==> src/rtl/start_accept_arbiter.sv <==
// Round-robin arbiter sharing one start/accept/cancel channel among NUM_REQ requesters.
// Define START_ACCEPT_ARBITER_SVA_EN to compile in protocol assertions and covers.
module start_accept_arbiter #(
    parameter int NUM_REQ = 4,
    parameter int MIN_GAP = 5,
    parameter int TIMEOUT = 64
) (
    input  logic               clk,
    input  logic               rst,
    input  logic [NUM_REQ-1:0] req,
    output logic [NUM_REQ-1:0] gnt,
    output logic [NUM_REQ-1:0] done,
    output logic [NUM_REQ-1:0] aborted,
    output logic               start,
    output logic               cancel,
    input  logic               accept,
    output logic               busy,
    output logic               err_early
);
    // state    | meaning
    // S_IDLE   | no transaction; arbitrate among req
    // S_START  | start pulse to resource, grant held
    // S_WAIT   | counting toward accept or timeout
    // S_CANCEL | cancel + aborted pulse, release grant
    // S_DONE   | done pulse, release grant

    localparam int PW = (NUM_REQ > 1) ? $clog2(NUM_REQ) : 1;
    localparam int CW = 10;
    localparam logic [CW-1:0] GAP_LAST = CW'(MIN_GAP - 1);
    localparam logic [CW-1:0] TO_LAST  = CW'(TIMEOUT - 1);
    localparam logic [CW-1:0] TO_MAX   = CW'(TIMEOUT);
    localparam logic [PW-1:0] IDX_LAST = PW'(NUM_REQ - 1);

    typedef enum logic [2:0] {S_IDLE, S_START, S_WAIT, S_CANCEL, S_DONE} state_t;

    state_t              state, state_next;
    logic [NUM_REQ-1:0]  gnt_q;
    logic [PW-1:0]       gidx, rr, sel, scan;
    logic [CW-1:0]       cnt;
    logic                err_q, found, held, in_gap, acc_legal, acc_early, timed_out;
    int                  idx;

    // Scan downward so the set bit nearest the rr pointer is written last and wins.
    always_comb begin
        sel   = '0;
        found = 1'b0;
        idx   = 0;
        scan  = '0;
        for (int i = NUM_REQ - 1; i >= 0; i--) begin
            idx = int'(rr) + i;
            if (idx >= NUM_REQ) idx = idx - NUM_REQ;
            scan = idx[PW-1:0];
            if (req[scan]) begin
                sel   = scan;
                found = 1'b1;
            end
        end
    end

    assign held      = |(req & gnt_q);
    assign in_gap    = (cnt < GAP_LAST);
    assign acc_legal = accept && !in_gap;
    assign acc_early = (state == S_WAIT) && held && accept && in_gap;
    assign timed_out = (cnt == TO_LAST);

    always_ff @(posedge clk or posedge rst) begin
        if (rst) state <= S_IDLE;
        else     state <= state_next;
    end

    always_comb begin
        state_next = state;
        case (state)
            S_IDLE:   if (found) state_next = S_START;
            S_START:  state_next = S_WAIT;
            S_WAIT: begin
                if (!held)          state_next = S_CANCEL;
                else if (acc_legal) state_next = S_DONE;
                else if (timed_out) state_next = S_CANCEL;
            end
            S_CANCEL: state_next = S_IDLE;
            S_DONE:   state_next = S_IDLE;
            default:  state_next = S_IDLE;
        endcase
    end

    always_ff @(posedge clk or posedge rst) begin
        if (rst) begin
            gnt_q <= '0;
            gidx  <= '0;
            rr    <= '0;
            cnt   <= '0;
            err_q <= 1'b0;
        end else begin
            case (state)
                S_IDLE: begin
                    if (found) begin
                        gnt_q <= NUM_REQ'(1) << sel;
                        gidx  <= sel;
                    end
                end
                S_START: cnt <= '0;
                S_WAIT:  if (cnt != TO_MAX) cnt <= cnt + 1'b1;
                S_CANCEL, S_DONE: begin
                    gnt_q <= '0;
                    cnt   <= '0;
                    rr    <= (gidx == IDX_LAST) ? '0 : gidx + 1'b1;
                end
                default: ;
            endcase
            if (acc_early) err_q <= 1'b1;
        end
    end

    assign gnt       = gnt_q;
    assign start     = (state == S_START);
    assign cancel    = (state == S_CANCEL);
    assign busy      = (state != S_IDLE);
    assign done      = (state == S_DONE)   ? gnt_q : '0;
    assign aborted   = (state == S_CANCEL) ? gnt_q : '0;
    assign err_early = err_q;

`ifdef START_ACCEPT_ARBITER_SVA_EN
    logic accept_legal, done_any, aborted_any;
    assign accept_legal = (state == S_WAIT) && acc_legal;
    assign done_any     = |done;
    assign aborted_any  = |aborted;

    a_gap: assert property (@(posedge clk) disable iff (rst)
        start |-> !accept_legal [*MIN_GAP]);
    a_no_cancel: assert property (@(posedge clk) disable iff (rst)
        start |=> (!cancel throughout done_any[->1]) or (!done_any throughout aborted_any[->1]));
    a_onehot: assert property (@(posedge clk) disable iff (rst) $onehot0(gnt));
    a_excl: assert property (@(posedge clk) disable iff (rst) !(start && cancel));

    c_complete: cover property (@(posedge clk) disable iff (rst)
        start ##1 (!cancel) [*1:$] ##0 done_any);
    c_timeout: cover property (@(posedge clk) disable iff (rst)
        (state == S_WAIT) && held && !acc_legal && timed_out ##1 cancel);
    c_withdraw: cover property (@(posedge clk) disable iff (rst)
        (state == S_WAIT) && !held ##1 cancel);
    c_wrap: cover property (@(posedge clk) disable iff (rst)
        (state == S_DONE || state == S_CANCEL) && gidx == IDX_LAST);
`endif
endmodule

==> config.mk <==
export PLATFORM = asap7
export DESIGN_NAME = start_accept_arbiter
export DESIGN_NICKNAME = d
export VERILOG_FILES = /design/src/rtl/start_accept_arbiter.sv
export SDC_FILE = /design/constraint.sdc
export NUM_CORES = 1
export LEC_CHECK = 0
export ABC_AREA = 1
export CORE_ASPECT_RATIO = 0.9
export CORE_MARGIN = 1.5
export CORE_UTILIZATION = 50
export CORNER = BC
export DETAILED_ROUTE_END_ITERATION = 7
export DONT_BUFFER_PORTS = 1
export PLACE_DENSITY = 0.68
export SLEW_MARGIN = 20
export SYNTH_ARGS = -nofsm -noshare
export SYNTH_HDL_FRONTEND = slang
export SYNTH_SLANG_ARGS = --single-unit
==> constraint.sdc <==
# times in ps, capacitances in fF
create_clock -name clk -period 226 [get_ports clk]
set_input_delay 22.6 -clock clk [delete_from_list [all_inputs] [get_ports clk]]
set_output_delay 22.6 -clock clk [all_outputs]
set_load 5 [all_outputs]
======== Word-level counts from Yosys, hierarchy flattened ========
Index checks and enable logic that the tools add are counted.
operators by class
  bitwise logic cells ..................... 1
  equal/unequal tests ..................... 10
  $add $sub $neg .......................... 9
  reductions and logical operators ........ 16
  shift-type cells ........................ 1
  order comparisons ....................... 9
  multiplexer cells ....................... 32
operators by type and width
  operator                                                                        count
  10-bit case mux with 2 select lines                                             1
  2-bit two-way mux                                                               9
  2-bit by 3-bit less-than comparator with 1-bit output (second input constant)   4
  3-bit two-way mux                                                               4
  4-bit two-way mux                                                               3
  10-bit by 1-bit adder with 10-bit output (second input constant)                1
  10-bit by 6-bit equality test with 1-bit output (second input constant)         1
  10-bit by 3-bit less-than comparator with 1-bit output (second input constant)  1
  10-bit two-way mux                                                              1
  10-bit by 7-bit inequality test with 1-bit output (second input constant)       1
  3-bit >= comparator (second input constant)                                     3
  3-bit case mux with 3 select lines                                              1
  1-bit binary-select mux with 2-bit select                                       4
  1-bit two-way mux                                                               8
  4-bit case mux with 2 select lines                                              1
  2-bit AND reduction                                                             4
  2-bit by 1-bit subtractor with 2-bit output (second input constant)             4
  2-bit by 2-bit adder with 3-bit output (second input constant)                  2
  3-bit by 2-bit equality test with 1-bit output (second input constant)          2
  4-bit bitwise AND                                                               1
  1-bit logical AND                                                               4
  4-bit inequality test (second input constant)                                   1
  2-bit nonzero test                                                              2
  4-bit OR reduction                                                              1
  14 further kinds                                                                14
storage, ports and cells
  output and inout bits ................... 16
  flip-flop bits (word level) ............. 22
  logic and storage cells ................. 84
  input port bits ......................... 7

======== Logic depth before layout (Yosys ltp) ========
Gate-level depths: netlist (run 1).
  word-level depth ........................ 12
  depth in mapped cells ................... 9
  gate-level depth less buffers ........... 9

======== Worst setup path after synthesis (run 1) ========
Ideal clock, no wire load.
  kind .................................... register to register
  from .................................... register rr[0]
  to ...................................... register gidx[1]
  clock period less this slack ............ 208.6 ps
  path buffers ............................ 1
  arrival time ............................ 193.9 ps
  slack ................................... 17.4 ps
  setup time .............................. 14.7 ps
  stages on the path, launching flop included .. 9
  data required time ...................... 211.3 ps
  path through ............................ DFFASRHQNx1 > BUFx12f > XNOR2x1 > NAND2x1 > NAND2x2 > NOR2x2 > AOI21x1 > NAND2x2 > OA21x2
on the way
  cells in the longest elaborated chain, start to end .. 10
  elaborated cells on any way between the ends .. 32
  those cells by class .................... add/sub (7); order compare (4); mux (20); reduce/logical (1)
ends and longest elaborated chain
  item                                                                                       line  source
  start, declared                                                                            38    logic [PW-1:0] gidx, rr, sel, scan;
  start signal, assigned                                                                     107   rr <= (gidx == IDX_LAST) ? '0 : gidx + 1'b1;
  2-bit by 2-bit adder with 3-bit output                                                     50    idx = int'(rr) + i;
  3-bit >= comparator / 2-bit by 1-bit subtractor with 2-bit output (equally long branches)  51    if (idx >= NUM_REQ) idx = idx - NUM_REQ;
  2-bit two-way mux                                                                          51
  1-bit binary-select mux with 2-bit select                                                  53    if (req[scan]) begin
  1-bit two-way mux (not written as such)                                                    53
  1-bit two-way mux (4 in a row)                                                             53
  2-bit AND reduction (no line)                                                              --
  end signal, assigned                                                                       99    gidx <= sel;
  end, declared                                                                              38
Parallel ways exist; a longest one is shown, timed or not. The select of a mux whose other input is x is not followed.
A chain may end at the register's enable or synchronous reset.

======== Final worst setup path (run 1) ========
Ends and elaborated chain as after synthesis.

==> results_dict.tcl, run 1 <==
set metrics [dict create \
    clock_latency_ps 36 \
    core_um2 51.39 \
    setup-violations-final 0 \
    dpl_cell_area_um2 29.29 \
    antenna_cells 0 \
    numPortBuffers 0 \
    hold_viol_final 0 \
    io_pins 23 \
    grt-busiest-layer "M2" \
    cp.required_ps 251 \
    place_hpwl_um 410.3 \
    initial_core_util 0.5103 \
    slew_viol_final 0 \
    syn_to_final_growth_pct 16.46 \
    cts_num_sinks 22 \
    vias_per_cell 6.222 \
    status "completed" \
    power.leakage_nw 16.37 \
    use_m4 0.02087 \
    fmax_ghz 4.599 \
    cts-root-buf "BUFx2" \
    grt_pass1_vias 1627 \
    die_w_um 10.63 \
    nFillCells 305 \
    wl_um 498 \
    drv_cap 0 \
    vias 1879 \
    clk_pin_slew_worst_paths_ps 28 \
    finalCritPeriodShare 0.9620 \
    cp_max_fo 8 \
    track_usage 0.05975 \
    syn_avg_cell_area_um2 0.1249 \
    netlist_area_um2 26.23 \
    cts_made_buffers 3 \
    finalPower_mw 1.155 \
    ys_seq_area_frac 0.3180 \
    drt_iter0_drc 55 \
    synth_cell_types 30 \
    clockBufferDepth 2 \
    max_slew_margin 0.5772 \
    grt_setup_unrepaired "no" \
    tns_ps 0 \
    cts_htree_levels 1 \
    grt_max_degree 23 \
    register_area_um2 8.340 \
    synth_seq_cells 22 \
    period_needed_ps 217.4 \
    final_area_um2 30.55 \
    tightestPinTransition_ps 135.3 \
    multi_input_area_um2 15.78 \
    worstSetupStartpointType "register" \
    syn_inst 210 \
    grt_pass1_wl_um 809 \
    final_nets 260 \
    path_class "register to register" \
    synth_ff_type "DFFASRHQNx1" \
    hold_class "input port to register" \
    drt-pass1-iter-count 2 \
    grt_util_m2 0.1558 \
    worstPathArrival_ps 243 \
    overflow 0 \
    num_rows 25 \
    vdd_drop_max_v 0.007677 \
    drtAntennaViolNets 0 \
    use_m3 0.1016 \
    die_h_um 9.871 \
    final_layout_size_suffix_gt1_frac 0.2460 \
    yosys_warnings 1 \
    power_density_nw_per_um2 37820 \
    end_kind "register" \
    die-area_um2 105.0 \
    drc 0 \
    cts_tree "built" \
    async_reset_ff_frac 1.000 \
    gp_congestion 0.5533 \
    fin_skew_ps 3.438 \
    wl_per_cell_um 1.649 \
]
## Yosys cell counts, types with 2 or more instances
cell | instances | area, um2
XOR2x2 | 6 | 0.9623
OAI22x1 | 6 | 0.8748
AND4x1 | 3 | 0.3062
AO22x1 | 2 | 0.2624
INVx2 | 5 | 0.2916
OAI21x1 | 17 | 1.983
AO21x1 | 7 | 0.6124
AND2x2 | 11 | 0.9623
AND3x1 | 12 | 1.050
NOR2x1 | 21 | 1.837
NAND3x1 | 6 | 0.9623
NAND2x1 | 27 | 2.362
NAND2x2 | 4 | 0.5832
OA21x2 | 3 | 0.3062
OR4x1 | 5 | 0.5103
OR2x2 | 2 | 0.1750
AOI21x1 | 8 | 0.9331
BUFx3 | 2 | 0.1750
DFFASRHQNx1 | 22 | 8.340
INVx1 | 30 | 1.312
AO21x2 | 2 | 0.2041
## metal layers
layer	wire length, um	part of all wire
M2	205	0.41
M3	225	0.45
M4	48	0.096
M5	19	0.038
M6	0	0
M7	0	0
## flip-flops by register name, summed over array words and instances (netlist names)
signal     cells
gnt            4
rr             2
cnt           10
err_early      1
gidx           2
state          3
## critical path, cell delays in order, from the launching register on
cell	delay, ps
DFFASRHQNx1	49
BUFx6f	19
INVx3	13
NAND2x2	13
AOI21x1	10
NOR2x1	17
INVx2	10
NOR2x1	13
AOI21x1	22
NAND2x2	20
OA21x2	18
## layout make-up
cell class,instances,share of cell area
clock buffer,4,0.01289
inverter,36,0.05489
multi-input combinational,147,0.5165
sequential,22,0.2730
tap,50,0.04773
tie,22,0.03150
timing repair buffer,21,0.06348
## cells in the final DEF (no fill, tap or decap), drive strengths merged, types with 2 or more instances in the layout
cell / Yosys / routed
AND2: 11 / 11
AND3: 12 / 12
AND4: 3 / 3
AO21: 9 / 9
AO22: 2 / 2
AOI21: 8 / 8
BUF: 4 / 25
DFFASRHQN: 22 / 22
INV: 36 / 36
NAND2: 31 / 31
NAND3: 6 / 6
NOR2: 22 / 22
OA21: 3 / 3
OAI21: 17 / 17
OAI22: 6 / 6
OR2: 2 / 2
OR4: 5 / 5
TIEHI: 1 / 22
XOR2: 7 / 7
## repair_timing
action,in CTS,in global routing
setup buffers,0,7
endpoints found under the setup margin,0,6
hold endpoints to repair,2,0
resized for setup,0,2
hold buffers,1,0
## final timing paths
kind                            from         to  slack [ps]  cells past startpoint
max in group asynchronous        rst   state[1]         200                      1
min in group asynchronous        rst     cnt[8]           5                      1
hold / removal                accept  err_early           5                      4
setup / recovery               rr[0]    gidx[1]           9                     10
setup reg to reg               rr[0]    gidx[1]           9                     10
hold reg to reg            err_early  err_early          38                      1
## power by group
part	total [mW]	internal, mW	switching (mW)
clock	0.0827	0.0380	0.0447
sequential	0.201	0.168	0.0337
combinational	0.871	0.325	0.546
total	1.16	0.531	0.624
## cells by family after synthesis
family / Yosys count / share of synthesized area
AND/OR/NAND/NOR: 94 / 0.3496
AO/OA/AOI/OAI: 45 / 0.1973
buffers and inverters: 40 / 0.08338
flip-flops: 22 / 0.3180
XOR/XNOR: 8 / 0.05003
other: 1 / 0.001668
## stage by stage
stage	utilization	hold slack, ps	cells	setup slack, ps
final	0.5943	4.631	302	8.581
after floorplan	-	30.73	231	17.42
after CTS	0.5790	4.092	295	3.870
after global placement	0.5699	31.73	290	10.27
after global routing	0.5943	3.983	302	2.099
after detailed placement	0.5699	32.39	290	7.309
(Power assumes the default switching activity.)
==> run 2: changes to the inputs <==
--- a/config.mk
+++ b/config.mk
@@ -6,13 +6,15 @@
 export NUM_CORES = 1
 export LEC_CHECK = 0
 export ABC_AREA = 1
+export CELL_PAD_IN_SITES_DETAIL_PLACEMENT = 1
+export CELL_PAD_IN_SITES_GLOBAL_PLACEMENT = 1
 export CORE_ASPECT_RATIO = 0.9
 export CORE_MARGIN = 1.5
 export CORE_UTILIZATION = 50
 export CORNER = BC
 export DETAILED_ROUTE_END_ITERATION = 7
 export DONT_BUFFER_PORTS = 1
-export PLACE_DENSITY = 0.68
+export PLACE_DENSITY_LB_ADDON = 0.1
 export SLEW_MARGIN = 20
 export SYNTH_ARGS = -nofsm -noshare
 export SYNTH_HDL_FRONTEND = slang
==> run 2 against run 1 <==
Highest routed layer unchanged. Combinational power decreased by 2%. Wire length increased by 12%. Fmax increased by 1.7%. First-iteration DRC count increased by 29%. Clock-buffer cell count unchanged. Clock power increased by 1%. Critical path type unchanged. Sequential power about the same. Critical path depth unchanged. Power decreased by 1.3%. Sequential share of layout area increased by 0.38 points. Largest cell class unchanged. Largest power group unchanged.
==> results_dict.tcl, run 2 (same netlist as run 1, synthesis figures left out) <==
set metrics [dict create \
    use_m4 0.01971 \
    hold_class "input port to register" \
    fmax_ghz 4.679 \
    hold_viol_final 0 \
    period_needed_ps 213.7 \
    tns_ps 0 \
    final_layout_size_suffix_gt1_frac 0.2308 \
    whs_ps 4.364 \
    vdd_drop_max_v 0.005929 \
    wl_per_cell_um 1.879 \
    worstSetupStartpointType "register" \
    cts_made_buffers 3 \
    die_h_um 9.871 \
    vias 1887 \
    initial_core_util 0.5103 \
    fin_skew_ps 3.375 \
    r2r_start "rr[0]" \
    grt-busiest-layer "M2" \
    path_class "register to register" \
    final_nets 255 \
    mostFrequentLayoutCells "30 x INVx1, 25 x NAND2x1, 22 x DFFASRHQNx1, 22 x TIEHIx1, 21 x NOR2x1" \
    core_um2 51.39 \
    grt_pass1_vias 1757 \
    clock_latency_ps 35 \
    rr_worst_depth 10 \
    cts_htree_levels 1 \
    io_pins 23 \
    num_rows 25 \
    wl_um 558 \
    max_slew_margin 0.5514 \
    slew_viol_final 0 \
    use_m3 0.1227 \
    drv_cap 0 \
    gp_congestion 0.5753 \
    cts_num_sinks 22 \
    end_kind "register" \
    die-area_um2 105.0 \
    place_hpwl_um 470.8 \
    track_usage 0.06650 \
    drt-pass1-iter-count 3 \
    grt_max_degree 23 \
    top_register "cnt" \
    reg2reg_slack_ps 12 \
    vias_per_cell 6.354 \
    status "completed" \
    grt_util_m2 0.1710 \
    numPortBuffers 0 \
    drtAntennaViolNets 0 \
    grt_setup_unrepaired "no" \
    critPathCapture "gnt[2]" \
    clockBufferDepth 2 \
    drc 0 \
    cp_max_fo 12 \
    grt_pass1_wl_um 901 \
    r2r-end "gnt[2]" \
    tightestPinTransition_ps 143.6 \
    antenna_cells 0 \
    hp-start "accept" \
    setup-violations-final 0 \
    worstPathArrival_ps 238 \
    clk_pin_slew_worst_paths_ps 29 \
    drt_iter0_drc 71 \
    crit_path_start "rr[0]" \
    cp.required_ps 250 \
    power_density_nw_per_um2 37850 \
    power.leakage_nw 16.04 \
    finalPower_mw 1.140 \
    die_w_um 10.63 \
    finalCritPeriodShare 0.9456 \
    syn_to_final_growth_pct 14.84 \
    layout_commonest_cell "INVx1" \
    largest_reg_flops 10 \
    cts-root-buf "BUFx2" \
    overflow 0 \
    cts_tree "built" \
]
[run 2: cell types whose count changed in the layout (fill, tap and decap cells not counted)]
cell and delta:
INVx3 -1, INVx4 +1, BUFx3 -5
[run 2: area by class of cell]
cell class / instances / area, um2
Multi-Input combinational cell: 147 / 15.78
Inverter: 36 / 1.691
Tap cell: 50 / 1.458
Clock buffer: 4 / 0.3937
Sequential cell: 22 / 8.340
Tie cell: 22 / 0.9623
Fill cell: 420 / 21.27
Timing Repair Buffer: 16 / 1.502
[run 2: timing repair]
action | 4_1_cts | 5_1_grt
endpoints found under the setup margin | 0 | 6
endpoints found under the hold margin | 2 | 0
resized for setup | 0 | 3
setup buffers | 0 | 3
hold buffers | 1 | 0
[run 2: stage by stage]
step                      utilization  worst slack (ps)  instances  area (um2)
final                          0.5861             12.30        297       30.12
after global routing           0.5861             1.557        297       30.12
after CTS                      0.5773             1.636        294       29.67
after detailed placement       0.5682             4.616        289       29.20
after global placement         0.5682             11.35        289       29.20
after floorplan                     -             17.42        231       27.15
[run 2: per-layer routing]
layer  wire length (um)  share of wire
M2                  243           0.44
M3                  251           0.45
M4                   52          0.093
M5                   11          0.020
M6                    0              0
M7                    0              0
[run 2: how the worst min path moves through the flow]
| stage | to | depth (start not counted) | slack, ps |
|---|---|---|---|
| finish | err_early | 4 | 4 |
| global route | err_early | 4 | 4 |
| CTS | err_early | 4 | 5 |
| detailed placement | err_early | 3 | 33 |
| global placement | err_early | 3 | 32 |
| floorplan | err_early | 3 | 31 |
[run 2: worst max-delay path: stages, from the launching register on]
cell and delay, ps:
DFFASRHQNx1 46, BUFx6f 21, INVx4 15, NAND2x2 11, AOI21x1 11, NOR2x1 19, INVx2 14, NOR2x2 11
AOI21x1 23, OAI21x1 15, OAI21x1 12
[run 2: power breakdown]
part           internal [mW]  switching [mW]  leakage, nW  total (mW)
logic                  0.305           0.550         13.4       0.855
clock network         0.0381          0.0456        0.283      0.0836
registers              0.168          0.0333         2.37       0.201
==> run 3: changes to the inputs <==
--- a/config.mk
+++ b/config.mk
@@ -5,12 +5,11 @@
 export SDC_FILE = /design/constraint.sdc
 export NUM_CORES = 1
 export LEC_CHECK = 0
-export ABC_AREA = 1
 export CELL_PAD_IN_SITES_DETAIL_PLACEMENT = 1
 export CELL_PAD_IN_SITES_GLOBAL_PLACEMENT = 1
 export CORE_ASPECT_RATIO = 0.9
 export CORE_MARGIN = 1.5
-export CORE_UTILIZATION = 50
+export CORE_UTILIZATION = 49
 export CORNER = BC
 export DETAILED_ROUTE_END_ITERATION = 7
 export DONT_BUFFER_PORTS = 1
==> run 3 against run 2 <==
Design area down 25%. Core utilization down 2.4 points. Synthesized area down 23%. First-iteration DRC count down 51%. Flip-flop and latch count unchanged. Non-clock buffer count down 8. Clock-buffer cell count down 1. Die area down 15%. Global-route usage down 0.79 points. Highest routed layer unchanged.
==> results_dict.tcl, run 3 <==
set metrics [dict create \
    status "completed" \
    tns_ps 0 \
    antenna_cells 0 \
    clock_latency_ps 34 \
    hold_depth 3 \
    cp_max_fo 18 \
    drc 0 \
    stdcell_count 219 \
    final_util 0.5618 \
    power_density_nw_per_um2 28740 \
    clockBufferDepth 2 \
    crit_path_start "cnt[3]" \
    grt_setup_unrepaired "no" \
    synth_top_cell_by_area "DFFASRHQNx1" \
    syn_avg_cell_area_um2 0.1359 \
    synth_top_cell_area_share 0.4118 \
    grt_pass1_wl_um 676 \
    synth_common_cells "22 x DFFASRHQNx1, 20 x INVx1, 14 x NOR2x1" \
    max_slew_margin 0.5727 \
    vias 1461 \
    num_rows 22 \
    hold_class "input port to register" \
    wl_per_cell_um 1.909 \
    dp_cells 215 \
    fmax_ghz 4.701 \
    drt-pass1-iter-count 2 \
    initial_core_util 0.5051 \
    synth.top_cells.by_area "DFFASRHQNx1 41%, OAI21x1 6.9%, NOR2x1 6.0%" \
    path_class "register to register" \
    cts_htree_levels 1 \
    netlist_area_um2 20.25 \
    gp_congestion 0.5238 \
    hold_viol_final 0 \
    vdd_drop_max_v 0.006409 \
    core_um2 40.10 \
    grt_pass1_vias 1446 \
    vias_per_cell 6.671 \
    numPortBuffers 0 \
    drv_cap 0 \
    synth_seq_cells 22 \
    cts_made_buffers 3 \
    clk_pin_slew_worst_paths_ps 26 \
    worstPathArrival_ps 235 \
    hp-start "accept" \
    drtAntennaViolNets 0 \
    power.leakage_nw 10.55 \
    syn_inst 149 \
    slew_viol_final 0 \
    cts_setup_buffers 0 \
    grt_max_degree 23 \
    rr_worst_depth 5 \
    r2r_start "cnt[3]" \
    synth_ff_type "DFFASRHQNx1" \
    ys_seq_area_frac 0.4118 \
    nFillCells 312 \
    top_register "cnt" \
    r2r-end "cnt[9]" \
    fin_skew_ps 2.989 \
    end_kind "register" \
    yosys_warnings 1 \
    die_h_um 9.098 \
    syn_to_final_growth_pct 11.23 \
    die-area_um2 88.94 \
    largest_reg_flops 10 \
    mostFrequentLayoutCells "22 x DFFASRHQNx1, 22 x TIEHIx1, 20 x INVx1" \
    setup-violations-final 0 \
    hold-path-endpoint "state[0]" \
    tightestPinTransition_ps 136.7 \
    place_hpwl_um 326.3 \
    die_w_um 9.776 \
    final_nets 184 \
    crit_chain "AND4x1, AND5x1, OA211x2, OR3x1, AND3x2" \
    async_reset_ff_frac 1.000 \
    io_pins 23 \
    cts_tree "built" \
    final_layout_size_suffix_gt1_frac 0.2171 \
    synth_cell_types 29 \
    reg2reg_slack_ps 13 \
    slowest_stage "DFFASRHQNx1" \
    overflow 0 \
    period_needed_ps 212.7 \
    drt_iter0_drc 35 \
    finalCritPeriodShare 0.9413 \
    slowest_delay_ps 54 \
    wl_um 418 \
    worstSetupStartpointType "register" \
    cts-root-buf "BUFx2" \
    cts_num_sinks 22 \
    track_usage 0.05862 \
    yosysMostFrequentCell "DFFASRHQNx1" \
    cp.required_ps 248 \
]
## run 3: critical path: cells and delay by family, from the launching register on
| family | cells | cell delay [ps] |
|---|---|---|
| flops | 1 | 54 |
| compound gates | 1 | 44 |
| simple gates | 4 | 100 |
## run 3: kinds of logic (layout without fill, tap and decap cells)
family,Yosys count,after routing,share of synthesized area
AND/OR/NAND/NOR,54,54,0.2448
AO/OA/AOI/OAI,45,45,0.2484
buffers and inverters,26,31,0.08495
flip-flops,22,22,0.4118
other,1,22,0.002160
XOR/XNOR,1,1,0.007919
## run 3: power breakdown
part	switching [mW]	internal, mW
clock	0.0428	0.0183
sequential	0.0483	0.166
combinational	0.228	0.144
total	0.319	0.329
## run 3: per-layer routing
metal  GRT usage  wire length, um  vias up
M4       0.01961               37       19
M5       0.01826               21        0
M6             0                0        0
M3        0.1285              214       81
M2        0.1174              145      812
M7             0                0        -
M1             -                -      549
## run 3: final cells by class
cell class | instances | area [um2] | share of cell area
Clock buffer | 3 | 0.2187 | 0.009709
Inverter | 20 | 0.8748 | 0.03883
Multi-Input combinational cell | 100 | 10.16 | 0.4511
Sequential cell | 22 | 8.340 | 0.3702
Tap cell | 44 | 1.283 | 0.05696
Tie cell | 22 | 0.9623 | 0.04272
Timing Repair Buffer | 8 | 0.6853 | 0.03042
## run 3: through the flow
step / hold slack (ps) / worst slack (ps) / area [um2] / power, mW
after global routing: 0.6998 / 7.243 / 22.53 / 0.6718
after floorplan: 37.63 / 21.14 / 21.17 / 0.5838
after detailed placement: 38.69 / 17.81 / 22.22 / 0.5899
final: 1.253 / 13.27 / 22.53 / 0.6473
after global placement: 38.34 / 22.87 / 22.22 / 0.5844
after CTS: 0.1991 / 3.509 / 22.51 / 0.6501
## run 3: worst max path at each step
stage               cells after the start  slack (ps)    endpoint
floorplan                               8          21      cnt[9]
global placement                        5          23      cnt[9]
detailed placement                      5          18      cnt[9]
CTS                                     3           4  aborted[0]
global route                            3           7  aborted[2]
finish                                  5          13      cnt[9]
## run 3: what timing repair did
item,CTS,global route
endpoints found under the setup margin,0,2
hold endpoints to repair,1,0
resized for setup,0,1
hold buffers,1,0
